**config.mk**
```make
export PLATFORM = ihp-sg13g2
export DESIGN_NAME = seq_divider
export DESIGN_NICKNAME = d
export VERILOG_FILES = /design/src/rtl/seq_divider.sv
export SDC_FILE = /design/constraint.sdc
export NUM_CORES = 1
export LEC_CHECK = 0
export BUFFER_PORTS_ARGS = -buffer_cell sg13g2_buf_2
export CAP_MARGIN = 20
export CORE_MARGIN = 20
export CORE_UTILIZATION = 49
export CTS_CLUSTER_DIAMETER = 100
export DETAILED_ROUTE_END_ITERATION = 8
export GPL_ROUTABILITY_DRIVEN = 0
export GPL_TIMING_DRIVEN = 0
export PLACE_DENSITY = 0.74
export SYNTH_ARGS = -nofsm -noshare
export SYNTH_HDL_FRONTEND = slang
export SYNTH_SLANG_ARGS = --single-unit
```
**constraint.sdc**
```tcl
create_clock -name i_clk -period 4.64 [get_ports i_clk]
set_clock_uncertainty 0.1 [all_clocks]
set_input_delay 0.928 -clock i_clk [delete_from_list [all_inputs] [get_ports i_clk]]
set_output_delay 0.928 -clock i_clk [all_outputs]
set_load 0.005 [all_outputs]
```
**src/rtl/seq_divider.sv**
```systemverilog
// Iterative 32/32 restoring divider: one shift or subtract step per clock, {remainder, quotient} on a 64-bit bus.
// Optional macro DIVIDER_SIGNED_EN selects two's-complement signed division; the default build is unsigned.
module seq_divider (
  input  logic        i_clk,
  input  logic        i_reset,
  input  logic        i_op_start,
  input  logic        i_op_clear,
  input  logic [31:0] i_dividend,
  input  logic [31:0] i_divisor,
  output logic        o_op_done,
  output logic [63:0] o_result
);

  typedef enum logic [2:0] {
    S_IDLE  = 3'd0,
    S_SHIFT = 3'd1,
    S_CALC  = 3'd2,
    S_FIX   = 3'd3,
    S_DONE  = 3'd4
  } state_t;

  state_t      r_state;
  state_t      w_next_state;
  logic [32:0] r_rem;
  logic [31:0] r_quo;
  logic [31:0] r_div;
  logic [4:0]  r_count;
  logic        r_neg_q;
  logic        r_neg_r;
  logic [33:0] w_diff;
  logic [31:0] w_dividend_mag;
  logic [31:0] w_divisor_mag;
  logic        w_dividend_neg;
  logic        w_divisor_neg;

  function automatic logic [31:0] f_abs(input logic [31:0] v);
    f_abs = v[31] ? (32'd0 - v) : v;
  endfunction

`ifdef DIVIDER_SIGNED_EN
  assign w_dividend_mag = f_abs(i_dividend);
  assign w_divisor_mag  = f_abs(i_divisor);
  assign w_dividend_neg = i_dividend[31];
  assign w_divisor_neg  = i_divisor[31];
`else
  assign w_dividend_mag = i_dividend;
  assign w_divisor_mag  = i_divisor;
  assign w_dividend_neg = 1'b0;
  assign w_divisor_neg  = 1'b0;
`endif

  // rem carries a 33rd bit so divisors above 2^31 keep the bit shifted out of rem.
  assign w_diff = {1'b0, r_rem} - {2'b00, r_div};

  // State register: reset, then op_clear, then next state.
  always_ff @(posedge i_clk) begin
    if (i_reset) begin
      r_state <= S_IDLE;
    end else if (i_op_clear) begin
      r_state <= S_IDLE;
    end else begin
      r_state <= w_next_state;
    end
  end

  // Next-state decode.
  always_comb begin
    w_next_state = r_state;
    case (r_state)
      S_IDLE: begin
        if (i_op_start) begin
          w_next_state = (i_divisor == 32'd0) ? S_DONE : S_SHIFT;
        end else begin
          w_next_state = S_IDLE;
        end
      end
      S_SHIFT: w_next_state = S_CALC;
      S_CALC: begin
        if (r_count == 5'd31) begin
          w_next_state = S_FIX;
        end else begin
          w_next_state = S_SHIFT;
        end
      end
      S_FIX:   w_next_state = S_DONE;
      S_DONE:  w_next_state = S_DONE;
      default: w_next_state = S_IDLE;
    endcase
  end

  // Datapath and registered outputs.
  always_ff @(posedge i_clk) begin
    if (i_reset || i_op_clear) begin
      r_rem     <= 33'd0;
      r_quo     <= 32'd0;
      r_div     <= 32'd0;
      r_count   <= 5'd0;
      r_neg_q   <= 1'b0;
      r_neg_r   <= 1'b0;
      o_op_done <= 1'b0;
      o_result  <= 64'd0;
    end else begin
      case (r_state)
        S_IDLE: begin
          o_op_done <= 1'b0;
          if (i_op_start) begin
            r_div   <= w_divisor_mag;
            r_neg_q <= w_dividend_neg ^ w_divisor_neg;
            r_neg_r <= w_dividend_neg;
            r_count <= 5'd0;
            if (i_divisor == 32'd0) begin
              r_rem <= {1'b0, i_dividend};
              r_quo <= 32'hFFFF_FFFF;
            end else begin
              r_rem <= 33'd0;
              r_quo <= w_dividend_mag;
            end
          end
        end
        S_SHIFT: begin
          r_rem <= {r_rem[31:0], r_quo[31]};
          r_quo <= {r_quo[30:0], 1'b0};
        end
        S_CALC: begin
          if (!w_diff[33]) begin
            r_rem    <= w_diff[32:0];
            r_quo[0] <= 1'b1;
          end
          if (r_count != 5'd31) begin
            r_count <= r_count + 5'd1;
          end
        end
        S_FIX: begin
          if (r_neg_q) begin
            r_quo <= 32'd0 - r_quo;
          end
          if (r_neg_r) begin
            r_rem <= {1'b0, 32'd0 - r_rem[31:0]};
          end
        end
        S_DONE: begin
          o_result  <= {r_rem[31:0], r_quo};
          o_op_done <= 1'b1;
        end
        default: begin
          o_op_done <= 1'b0;
        end
      endcase
    end
  end

endmodule

```
After elaboration in Yosys (flattened, before gate mapping)
Index checks and enable logic that the tools add are counted.
{"block": "op_classes", "addsub": 2, "n_mul": 0, "div_mod_pow": 0, "n_lt_le_gt_ge": 0, "n_eq_ne": 9, "shifts": 0, "n_mux": 17, "bitwise_logic": 1, "reduce_logical": 13}
{"cell": "$pmux 33 s3", "count": 1}
{"cell": "$mux 32", "count": 3}
{"cell": "$mux 33", "count": 2}
{"cell": "$pmux 31 s2", "count": 1}
{"cell": "$sub 33x32->34", "count": 1}
{"cell": "$logic_not 32->1", "count": 1}
{"cell": "$pmux 3 s4", "count": 1}
{"cell": "$mux 5", "count": 2}
{"cell": "$pmux 5 s2", "count": 1}
{"cell": "$eq 3x2->1 const B", "count": 2}
{"cell": "$mux 3", "count": 2}
{"cell": "$ne 2x2->1 const B", "count": 3}
{"cell": "$reduce_and 3->1", "count": 2}
{"cell": "$add 5x1->5 const B", "count": 1}
{"cell": "$eq 5x5->1 const B", "count": 1}
{"cell": "$ne 5x5->1 const B", "count": 1}
{"cell": "$reduce_and 4->1", "count": 1}
{"cell": "$reduce_bool 4->1", "count": 1}
{"cell": "$reduce_or 2->1", "count": 2}
{"cell": "$eq 3x1->1 const B", "count": 1}
{"cell": "$eq 3x3->1 const B", "count": 1}
{"cell": "$logic_not 3->1", "count": 1}
{"cell": "$pmux 1 s3", "count": 1}
{"cell": "$reduce_bool 3->1", "count": 1}
{"cell": "8 further kinds", "count": 8}
{"block": "totals", "register_bits": 170, "latch_bits": 0, "mem_bits_rw": 0, "mem_bits_ro": 0, "in_bits": 68, "wordCells": 50, "n_memories": 0}

Logic depth before layout (Yosys ltp)
Gate-level depths: netlist (run 1).
{"block": "logic_depth", "depth_word": 4, "mapped_depth": 17}

Worst setup path before layout (run 1)
OpenSTA, ideal clock, no wires.
{"block": "synth_timing", "path_kind": "in2reg", "startpoint": "input port i_op_start", "endpoint": "register r_rem[9]", "setup_ns": 0.126, "t_arrival_ns": 1.994, "required_ns": 4.414, "path_slack_ns": 2.420, "stages": 11, "n_path_buf": 3, "path_cell_list": "buf_1 nor3_1 nor4_1 nand2b_1 a221oi_1 or2_1 buf_8 buf_8 o21ai_1 o21ai_1 a21oi_1"}
{"block": "synth_between", "elab_chain_len": 2}
{"element": "from (decl)", "line": "6", "rtl": "input logic i_op_start,"}
{"element": "$ne 2x2->1 (no line)"}
{"element": "$reduce_and 4->1 (no line)"}
{"element": "to (signal assigned)", "line": "112", "rtl": "r_rem <= {1'b0, i_dividend};"}
{"element": "to (signal assigned)", "line": "121", "rtl": "r_rem <= {r_rem[31:0], r_quo[31]};"}
{"element": "to (signal assigned)", "line": "126", "rtl": "r_rem <= w_diff[32:0];"}
{"element": "to (decl)", "line": "24", "rtl": "logic [32:0] r_rem;"}
No other way between the ends.
A chain may end at the register's enable or synchronous reset.

Worst setup path after layout (run 1)
{"block": "layout_timing", "startpoint": "register r_rem[9]", "endpoint": "register r_rem[31]"}
{"block": "layout_between", "elab_chain_len": 3, "word_cells_on_any_way": 5, "classes_between": "add/sub (1); eq/ne (1); mux (2); reduce/logical (1)"}
{"element": "$sub 33x32->34 (*)", "line": "53", "rtl": "assign w_diff = {1'b0, r_rem} - {2'b00, r_div};"}
{"element": "$mux 33 / $ne 2x2->1 (equally long branches)"}
{"element": "$pmux 33 s3 / $reduce_and 4->1 (equally long branches)"}
Mark *: on every way between the ends. The rest lies on a longest branch, timed or not. The select of a mux whose other input is x is not followed.

==> results.ini, run 1 <==
[power]
leakagePower_uw=1.01
ir_drop_mv=4.28
power.density_mw_per_mm2=166
power.total_uw=4000

[timing]
min_period_ns=2.96
finalMaxSlewViolations=0
worst_slew_margin_rel_pct=85.6
fin_crit_sh_pct=63.8
fmax_mhz=338
fin_tns_setup_ns=0
rsz0062_at_grt=no
hold_viol=0
drv_fanout=1
setup_viol=0
worst_pin_slew_ns=0.361

[run_status]
status=complete, but fails checks
violations=max-fanout violations

[setup_path]
endpoint_kind=register
r2r_slack_ns=1.68
rr_endpoint=r_rem[31]$_SDFFE_PP0P_
critical_path_arrival_ns=3.10
crit_type=register to register
critPathRequiredTime_ns=4.78
path_max_fanout=8
startpoint_type=register
r2r_cells=18
rr_startpoint=r_rem[9]$_SDFFE_PP0P_

[logic_synthesis]
yosysTopAreaCellShare_pct=42.8
yosysTopAreaCell=dfrbpq_1
ys_seq_area_share_pct=42.8
ys_top_cells_by_area=dfrbpq_1 (43%), nand2_1 (9.3%), a21oi_1 (8.9%), o21ai_1 (6.3%), buf_1 (3.8%)
ys_types=35
ys_ff_latch=170
syn_inst=1406
syn_avg_cell_area_um2=13.8
synthesis.area_mm2=0.0195
yosys_warnings=1

[clock_network]
htree_num_levels=5
postCtsHoldBufs=0
numCtsBuffers=49
cts_buffer_depth=3
post-cts-setup-buffer-count=0
cts_tree=built
clk_latency_ns=0.38
cts.sinks=170
cts.repair.resized=0
ctsRootBufferMaster=buf_8
clkTransAtPathRegs_ns=0.03

[global_route]
track_usage_pct=11.8
grtUsagemetal3_pct=19.3
grt_max_degree=17
grt_pass1_wl_um=78600
antenna_found_initial=0
gr-usage-metal2_pct=27.3
grt-busiest-layer=Metal2
grt_pass1_vias=11200
overflow=0
use_metal4_pct=1.72

[floorplan]
dieWidth_um=239
taps=0
rows=51
io_pins=133
initial_core_util_pct=50.8
fp.dieArea_mm2=0.0572
die_y_um=239
core_mm2=0.0383

[final_layout]
fin_nets=1912
areaGrowthSynthToFinish_pct=23.7
drive_above_1_share_pct=12.2
n_fill_cell=2089
diodes=0

[placement]
port_buffers=131
hpwl_um=41800

[route]
wire_per_inst_um=28.0
num_vias=11100
antenna_left=0
viasPerCell=6.02
drc=0
first_pass_iters=4
drtIter0Drc=814
postRouteWirelength_um=51800

[worst_hold_path]
hold_class=register to register
hold_path_depth=2
hold_end=o_result[16]$_SDFFE_PP0P_
hold_start=o_result[16]$_SDFFE_PP0P_

[job]
max-cap-violations=0

-- worst max-delay path: stages (launching register included) --
cell and delay, ns:
dfrbpq_1 0.18, buf_4 0.09, buf_1 0.19, xor2_1 0.14
nor4_2 0.20, nand4_1 0.15, or2_1 0.13, buf_4 0.09
a21o_1 0.18, a21o_1 0.13, buf_4 0.08, a221oi_1 0.18
nor2_1 0.10, buf_4 0.11, buf_1 0.19, buf_4 0.14
buf_1 0.17, nor3_1 0.17, a221oi_1 0.11
-- synthesized netlist by cell type --
| master | count |
|---|---|
| tiehi | 1 |
| and2_1 | 14 |
| nand2b_1 | 68 |
| xor2_1 | 17 |
| nor3_2 | 1 |
| nand2b_2 | 1 |
| nand4_1 | 10 |
| and4_1 | 3 |
| buf_2 | 17 |
| a21o_1 | 14 |
| a22oi_1 | 34 |
| nand3b_1 | 8 |
| o21ai_1 | 136 |
| dfrbpq_1 | 170 |
| or2_1 | 11 |
| buf_8 | 4 |
| buf_1 | 102 |
| a221oi_1 | 27 |
| nor2b_2 | 3 |
| nor4_2 | 1 |
| buf_4 | 18 |
| nor4_1 | 19 |
| or3_1 | 4 |
| inv_1 | 32 |
| xnor2_1 | 16 |
| nor2b_1 | 61 |
| nor3_1 | 41 |
| nor2_2 | 1 |
| mux2_1 | 5 |
| nand2_1 | 248 |
| nand3_1 | 26 |
| or4_1 | 2 |
| nor2_1 | 93 |
| and3_1 | 8 |
| a21oi_1 | 190 |
-- through the flow --
| stage | std cells | cell area, um2 | hold WS, ns | setup slack [ns] | utilization [%] |
|---|---|---|---|---|---|
| floorplan | 1575 | 20700 | 0.175 | 2.42 | - |
| global placement | 1706 | 21900 | 0.186 | 1.57 | 57.1 |
| detailed placement | 1793 | 22500 | 0.186 | 1.55 | 58.7 |
| CTS | 1852 | 24100 | 0.185 | 1.73 | 62.8 |
| global route | 1852 | 24100 | 0.209 | 1.54 | 62.8 |
| finish | 1852 | 24100 | 0.189 | 1.68 | 62.8 |
-- per-layer routing --
metal	share of wire [%]	wire length, um
Metal5	0.31	159
Metal4	7.7	3960
Metal3	45	23300
Metal2	47	24300
-- cell families after synthesis --
| family | synth area share, % |
|---|---|
| muxes | 0.466 |
| and+or+nand+nor | 26.9 |
| other | 0.0373 |
| buffers and inverters | 7.32 |
| DFF | 42.8 |
| AOI/OAI and AO/OA | 20.0 |
| xor gates and xnor gates | 2.46 |
-- cell usage in the layout, fill, tap and decap left out, types with 17 or more instances in the layout --
master    netlist  layout
buf_8           4      37
buf_4          18      18
nor2_1         93      93
nand2b_1       68      68
inv_1          32      42
tiehi           1     170
buf_2          17     148
a221oi_1       27      27
xor2_1         17      17
nand2_1       248     248
o21ai_1       136     136
nor4_1         19      19
nand3_1        26      26
dfrbpq_1      170     170
nor2b_1        61      61
a21oi_1       190     190
a22oi_1        34      34
nor3_1         41      41
buf_1         102     189
-- power by group --
part           total [uW]  internal (uW)  switching, uW
clock                1540           1030            505
sequential           2040           2020           15.5
combinational         429            162            267
-- sequential cells by signal (all words and copies together), names as in the netlist --
name       flops
o_op_done      1
r_state        3
r_div         32
r_rem         33
r_quo         32
r_count        5
o_result      64
-- how the worst max path moves through the flow --
stage / startpoint / endpoint / slack [ns] / cells past startpoint
final: r_rem[9]$_SDFFE_PP0P_ / r_rem[31]$_SDFFE_PP0P_ / 1.68 / 18
after CTS: r_rem[9]$_SDFFE_PP0P_ / r_rem[31]$_SDFFE_PP0P_ / 1.73 / 18
after global placement: i_divisor[16] / r_quo[12]$_SDFFE_PP0P_ / 1.57 / 9
after global routing: r_rem[9]$_SDFFE_PP0P_ / r_rem[31]$_SDFFE_PP0P_ / 1.54 / 18
after detailed placement: i_divisor[16] / r_quo[13]$_SDFFE_PP0P_ / 1.55 / 11
after floorplan: i_op_start / r_rem[9]$_SDFFE_PP0P_ / 2.42 / 11
-- area by class of cell --
class                      instances  area, um2  share of cell area, %
multi-input combinational       1062       9690                   40.3
sequential                       170       8330                   34.6
timing repair buffer             218       1820                   7.57
clock buffer                      49       1500                   6.25
buffer                           141       1250                   5.20
tie                              170       1230                   5.13
inverter                          32        174                  0.724
clock inverter                    10       54.4                  0.226
(Power assumes the default switching activity.)
==> inputs of run 2 (changes only) <==
Settings changed: ABC_AREA set to 1, PLACE_DENSITY 0.74 to 0.77.
Clock period 4.64 ns to 2.5 ns, I/O delays scaled along.
==> run 2 against run 1 <==
Routed wire length shrank 11%. Register-to-register slack worse by 2.0 ns. Cell count decreased by 1.7%. Combinational power rose by 100%. Die area down 6.6%. The flow finishes with violations (max-fanout violations, negative setup slack). Sequential cell count is the same. Non-clock buffer count is 24 higher. Critical path depth increased by 22. Worst hold slack worse by 0.0066 ns. Critical endpoint is now r_rem[22]$_SDFFE_PP0P_. Largest power group unchanged. Power grew 88%. Setup slack got worse by 2.0 ns.
==> results.ini, run 2 <==
[final_layout]
drive_above_1_share_pct=19.7
n_fill_cell=1744
largest_register_ffs=64
multi_input_area_mm2=0.00792
largest-register=o_result
layout_commonest_cell=buf_1
fin_nets=1880
diodes=0
seq_area_mm2=0.00834
areaGrowthSynthToFinish_pct=31.3
layout.cells.most_common_list=buf_1 (221), inv_1 (195), a21oi_1 (184), tiehi (170), dfrbpq_1 (163)
top_regs=o_result (64), r_rem (33)
instances_no_fill=1820

[timing]
rsz0062_at_grt=yes
finalMaxSlewViolations=0
worst_slew_margin_rel_pct=84.8
fmax_mhz=349
fin_crit_sh_pct=115
setup_viol=34
drv_fanout=1
worst_pin_slew_ns=0.382
setup_ws_ns=-0.366
min_period_ns=2.87
hold_viol=0

[floorplan]
io_pins=133
dieWidth_um=231
rows=49
die_y_um=231
core_mm2=0.0354
taps=0
fp.dieArea_mm2=0.0535
initial_core_util_pct=50.6

[power]
power.density_mw_per_mm2=320
leakagePower_uw=0.897
ir_drop_mv=9.65

[clock_network]
cts_tree=built
cts.sinks=170
postCtsHoldBufs=0
cts_buffer_depth=3
clkTransAtPathRegs_ns=0.03
htree_num_levels=5
numCtsBuffers=49
clk_latency_ns=0.37
ctsRootBufferMaster=buf_8

[global_route]
overflow=0
grt_pass1_wl_um=69700
antenna_found_initial=0
grt_pass1_vias=10200
track_usage_pct=11.3
grt_max_degree=17

[logic_synthesis]
ys_seq_area_share_pct=46.5
ys_types=30
synthFlopType=dfrbpq_1
synthMostInstantiatedCell=inv_1
synthesis.area_mm2=0.0179
yosysTopAreaCell=dfrbpq_1
ys_top_cells_by_area=dfrbpq_1 (46%), a21oi_1 (9.4%), o21ai_1 (7.5%), inv_1 (5.7%), nand2_1 (5.1%)
syn_inst=1289
yosys-top-cells-count=inv_1 (189), a21oi_1 (185), dfrbpq_1 (170)
syn_avg_cell_area_um2=13.9
yosysTopAreaCellShare_pct=46.5
ys_ff_latch=170
yosys_warnings=1

[setup_path]
critical_path_arrival_ns=3.01
critPathRequiredTime_ns=2.65
startpoint_type=register
path_max_fanout=8
endpoint_kind=register
crit_top_cell=nand2_2
cp_slowest_cell=dfrbpq_2
crit_type=register to register
slowest_delay_ns=0.22

[route]
drtIter0Drc=633
num_vias=10300
wl_metal4_um=4130
first_pass_iters=5
wl_metal2_um=21900
antenna_left=0
postRouteWirelength_um=46300
drc=0
dr.max_layer_used=Metal5
viasPerCell=5.69
wire_per_inst_um=25.5
route.metal3.wl_um=20300

[placement]
port_buffers=132
dp_slack_ns=-0.630
post-place-cells=1666
hpwl_um=34800

[run_status]
violations=max-fanout violations, negative setup slack
status=complete, but fails checks

[job]
max-cap-violations=0

[worst_hold_path]
hold_class=register to register

-- run 2: cell types whose count changed after synthesis, sizes merged, moves of 35 or more --
cell and change:
nor2 +86, inv +160, nand2b -60, nand2 -89, nor2b -35, buf -61
-- run 2: area by class of cell --
type	instances	share of cell area, %
clock buffer	49	6.39
clock inverter	10	0.231
timing repair buffer	304	11.4
buffer	79	3.08
multi-input combinational	846	33.6
inverter	192	4.56
sequential	170	35.4
tie	170	5.24
-- run 2: cell families (layout without fill, tap and decap cells) --
group | Yosys count | after routing | synth area share, %
and+or+nand+nor | 449 | 449 | 21.4
AOI/OAI and AO/OA | 387 | 387 | 21.2
buffers and inverters | 272 | 634 | 10.1
DFF | 170 | 170 | 46.5
xor gates and xnor gates | 10 | 10 | 0.810
other | 1 | 170 | 0.0405
-- run 2: report_power, final --
group	internal [uW]	switching [uW]	total (uW)
logic	348	524	872
clock network	1910	944	2850
registers	3770	41.8	3810
total	6030	1510	7540
-- run 2: stage by stage --
stage | setup TNS [ns] | power (uW) | util [%] | hold slack (ns) | cell area, um2
2_1_floorplan | 0 | 4290 | - | 0.165 | 19100
3_3_place_gp | -12.39 | 4450 | 57.5 | 0.174 | 20300
3_5_place_dp | -27.74 | 4490 | 59.0 | 0.177 | 20900
4_1_cts | -4.85 | 7470 | 66.0 | 0.185 | 23400
5_1_grt | -20.68 | 7770 | 66.5 | 0.199 | 23500
6_report | -11.02 | 7540 | 66.5 | 0.183 | 23500
-- run 2: metal layers --
| metal | up-vias | global-route usage [%] |
|---|---|---|
| Metal1 | 5274 | - |
| Metal2 | 4565 | 27.1 |
| Metal3 | 503 | 17.7 |
| Metal4 | 6 | 1.44 |
| Metal5 | - | 0 |
-- run 2: worst paths after layout --
check / startpoint / to / slack (ns) / depth (start not counted)
worst min-delay path: r_count[3]$_SDFFE_PP0P_ / r_count[3]$_SDFFE_PP0P_ / 0.18 / 2
worst max register to register: r_rem[1]$_SDFFE_PP0P_ / r_rem[22]$_SDFFE_PP0P_ / -0.37 / 40
worst max-delay path: r_rem[1]$_SDFFE_PP0P_ / r_rem[22]$_SDFFE_PP0P_ / -0.37 / 40
worst min register to register: r_count[3]$_SDFFE_PP0P_ / r_count[3]$_SDFFE_PP0P_ / 0.18 / 2
-- run 2: timing repair --
action,in CTS,in global routing
setup endpoints to repair,85,88
gates resized for setup,47,39
setup buffers,94,10
pin swaps,35,22
-- run 2: worst max-delay path, delay by kind of cell (launching register included) --
kind / cells / cell delay (ns)
simple gates: 35 / 1.95
buf+inv: 4 / 0.32
flops: 1 / 0.22
xor+xnor: 1 / 0.15
==> inputs of run 3 (changes only) <==
Settings changed: CELL_PAD_IN_SITES_DETAIL_PLACEMENT set to 1, CELL_PAD_IN_SITES_GLOBAL_PLACEMENT set to 1, CORE_UTILIZATION 49 to 42, CTS_BUF_LIST set to sg13g2_buf_8, PLACE_DENSITY 0.77 to 0.84.
==> run 3 against run 2 <==
The run still ends with max-fanout violations, negative setup slack unresolved. Cell count increased by 5.3%. Largest power group unchanged. Highest routed layer unchanged. Combinational power rose by 26%. Power down 3.4%. Setup slack got worse by 0.61 ns. Critical endpoint is now r_rem[3]$_SDFFE_PP0P_.
==> results.ini, run 3 (synthesized netlist as in run 2, its figures left out) <==
[final_layout]
multi_input_area_mm2=0.00796
instances_no_fill=1916
diodes=0
largest-register=o_result
fin_nets=1976
top_regs=o_result (64), r_rem (33)
drive_above_1_share_pct=19.7
areaGrowthSynthToFinish_pct=33.9
layout_commonest_cell=buf_1
seq_area_mm2=0.00834
layout.cells.most_common_list=buf_1 (309), inv_1 (194), a21oi_1 (182), tiehi (170), dfrbpq_1 (164)
largest_register_ffs=64
n_fill_cell=3011

[floorplan]
taps=0
die_y_um=247
fp.dieArea_mm2=0.0608
io_pins=133
rows=53
initial_core_util_pct=43.4
dieWidth_um=247
core_mm2=0.0413

[timing]
min_period_ns=3.48
setup_viol=34
drv_fanout=1
hold_viol=0
fin_crit_sh_pct=139
setup_ws_ns=-0.979
worst_pin_slew_ns=0.437
whs_ns=0.184
fmax_mhz=287
finalMaxSlewViolations=0
worst_slew_margin_rel_pct=82.6
rsz0062_at_grt=yes

[run_status]
violations=max-fanout violations, negative setup slack
status=complete, but fails checks

[setup_path]
critical_path_arrival_ns=3.57
crit_top_cell=buf_1
critPathRequiredTime_ns=2.60
crit_type=register to register
cp-startpoint=r_rem[1]$_SDFFE_PP0P_
rr_startpoint=r_rem[1]$_SDFFE_PP0P_
path_max_fanout=3
slowest_delay_ns=0.22
startpoint_type=register
critPathTopFamily=buffers and inverters
endpoint_kind=register
cp.buffers_inverters=27
cp_slowest_cell=dfrbpq_2

[clock_network]
clk_latency_ns=0.32
numCtsBuffers=49
clkTransAtPathRegs_ns=0.03
ctsRootBufferMaster=buf_8
htree_num_levels=5
cts.sinks=170
postCtsHoldBufs=0
cts_tree=built
cts_buffer_depth=3

[global_route]
grt_pass1_wl_um=89100
grt_max_degree=17
antenna_found_initial=0
grt_pass1_vias=11600
overflow=0
track_usage_pct=12.9

[route]
drc=0
antenna_left=0
drtIter0Drc=906
first_pass_iters=4
viasPerCell=6.18
postRouteWirelength_um=63800
num_vias=11800
wire_per_inst_um=33.3

[placement]
hpwl_um=39900
port_buffers=132
post-place-cells=1667

[worst_hold_path]
hold_class=register to register
hold_start=o_result[21]$_SDFFE_PP0P_

[power]
ir_drop_mv=6.44
power.total_uw=7280
leakagePower_uw=0.985
power.density_mw_per_mm2=304

[job]
max-cap-violations=0

-- run 3: cell count changes in the layout (fill, tap and decap cells not counted), sizes merged --
cell,before,now
buf,432,528
-- run 3: what timing repair did --
item	CTS	global route
pin swaps	35	20
endpoints found under the setup margin	97	83
cloned	0	0
gates resized for setup	58	55
setup buffers	182	43
-- run 3: through the flow --
| step | setup TNS [ns] | util (%) | worst slack, ns | area (um2) |
|---|---|---|---|---|
| finish | -24.09 | 58.1 | -0.979 | 24000 |
| global route | -30.00 | 58.1 | -1.04 | 24000 |
| CTS | -7.35 | 57.4 | -0.242 | 23700 |
| detailed placement | -37.83 | 50.7 | -0.640 | 20900 |
| global placement | -15.09 | 49.3 | -0.326 | 20300 |
| floorplan | 0 | - | 0.00488 | 19100 |
-- run 3: area by class of cell --
type / instances / area share [%]
flip-flops and latches: 170 / 34.8
clock buffers: 49 / 4.82
multi-input cells: 846 / 33.2
repair buffers: 401 / 14.4
plain buffers: 78 / 3.02
tie cells: 170 / 5.14
inverters: 192 / 4.48
clock inverters: 10 / 0.227
-- run 3: worst reg2reg max path, delay by kind of cell, from the launching register on --
family	cells	stage delay [ns]
compound gates	2	0.14
xor+xnor	1	0.19
buf+inv	27	2.13
flops	1	0.22
simple gates	6	0.59
-- run 3: power by group --
part,switching (uW),internal [uW]
combinational,676,419
sequential,46.6,3770
clock,923,1450
-- run 3: worst paths after layout --
path | depth (start not counted) | slack [ns] | end
max | 36 | -0.98 | r_rem[3]$_SDFFE_PP0P_
min | 2 | 0.18 | o_result[21]$_SDFFE_PP0P_
max reg2reg | 36 | -0.98 | r_rem[3]$_SDFFE_PP0P_
min reg2reg | 2 | 0.18 | o_result[21]$_SDFFE_PP0P_
-- run 3: per-layer routing --
metal	up-vias	track usage, %	wire length (um)
Metal1	5451	-	-
Metal2	5580	33.3	31300
Metal3	797	18.5	25200
Metal4	19	1.48	7060
Metal5	-	0	165
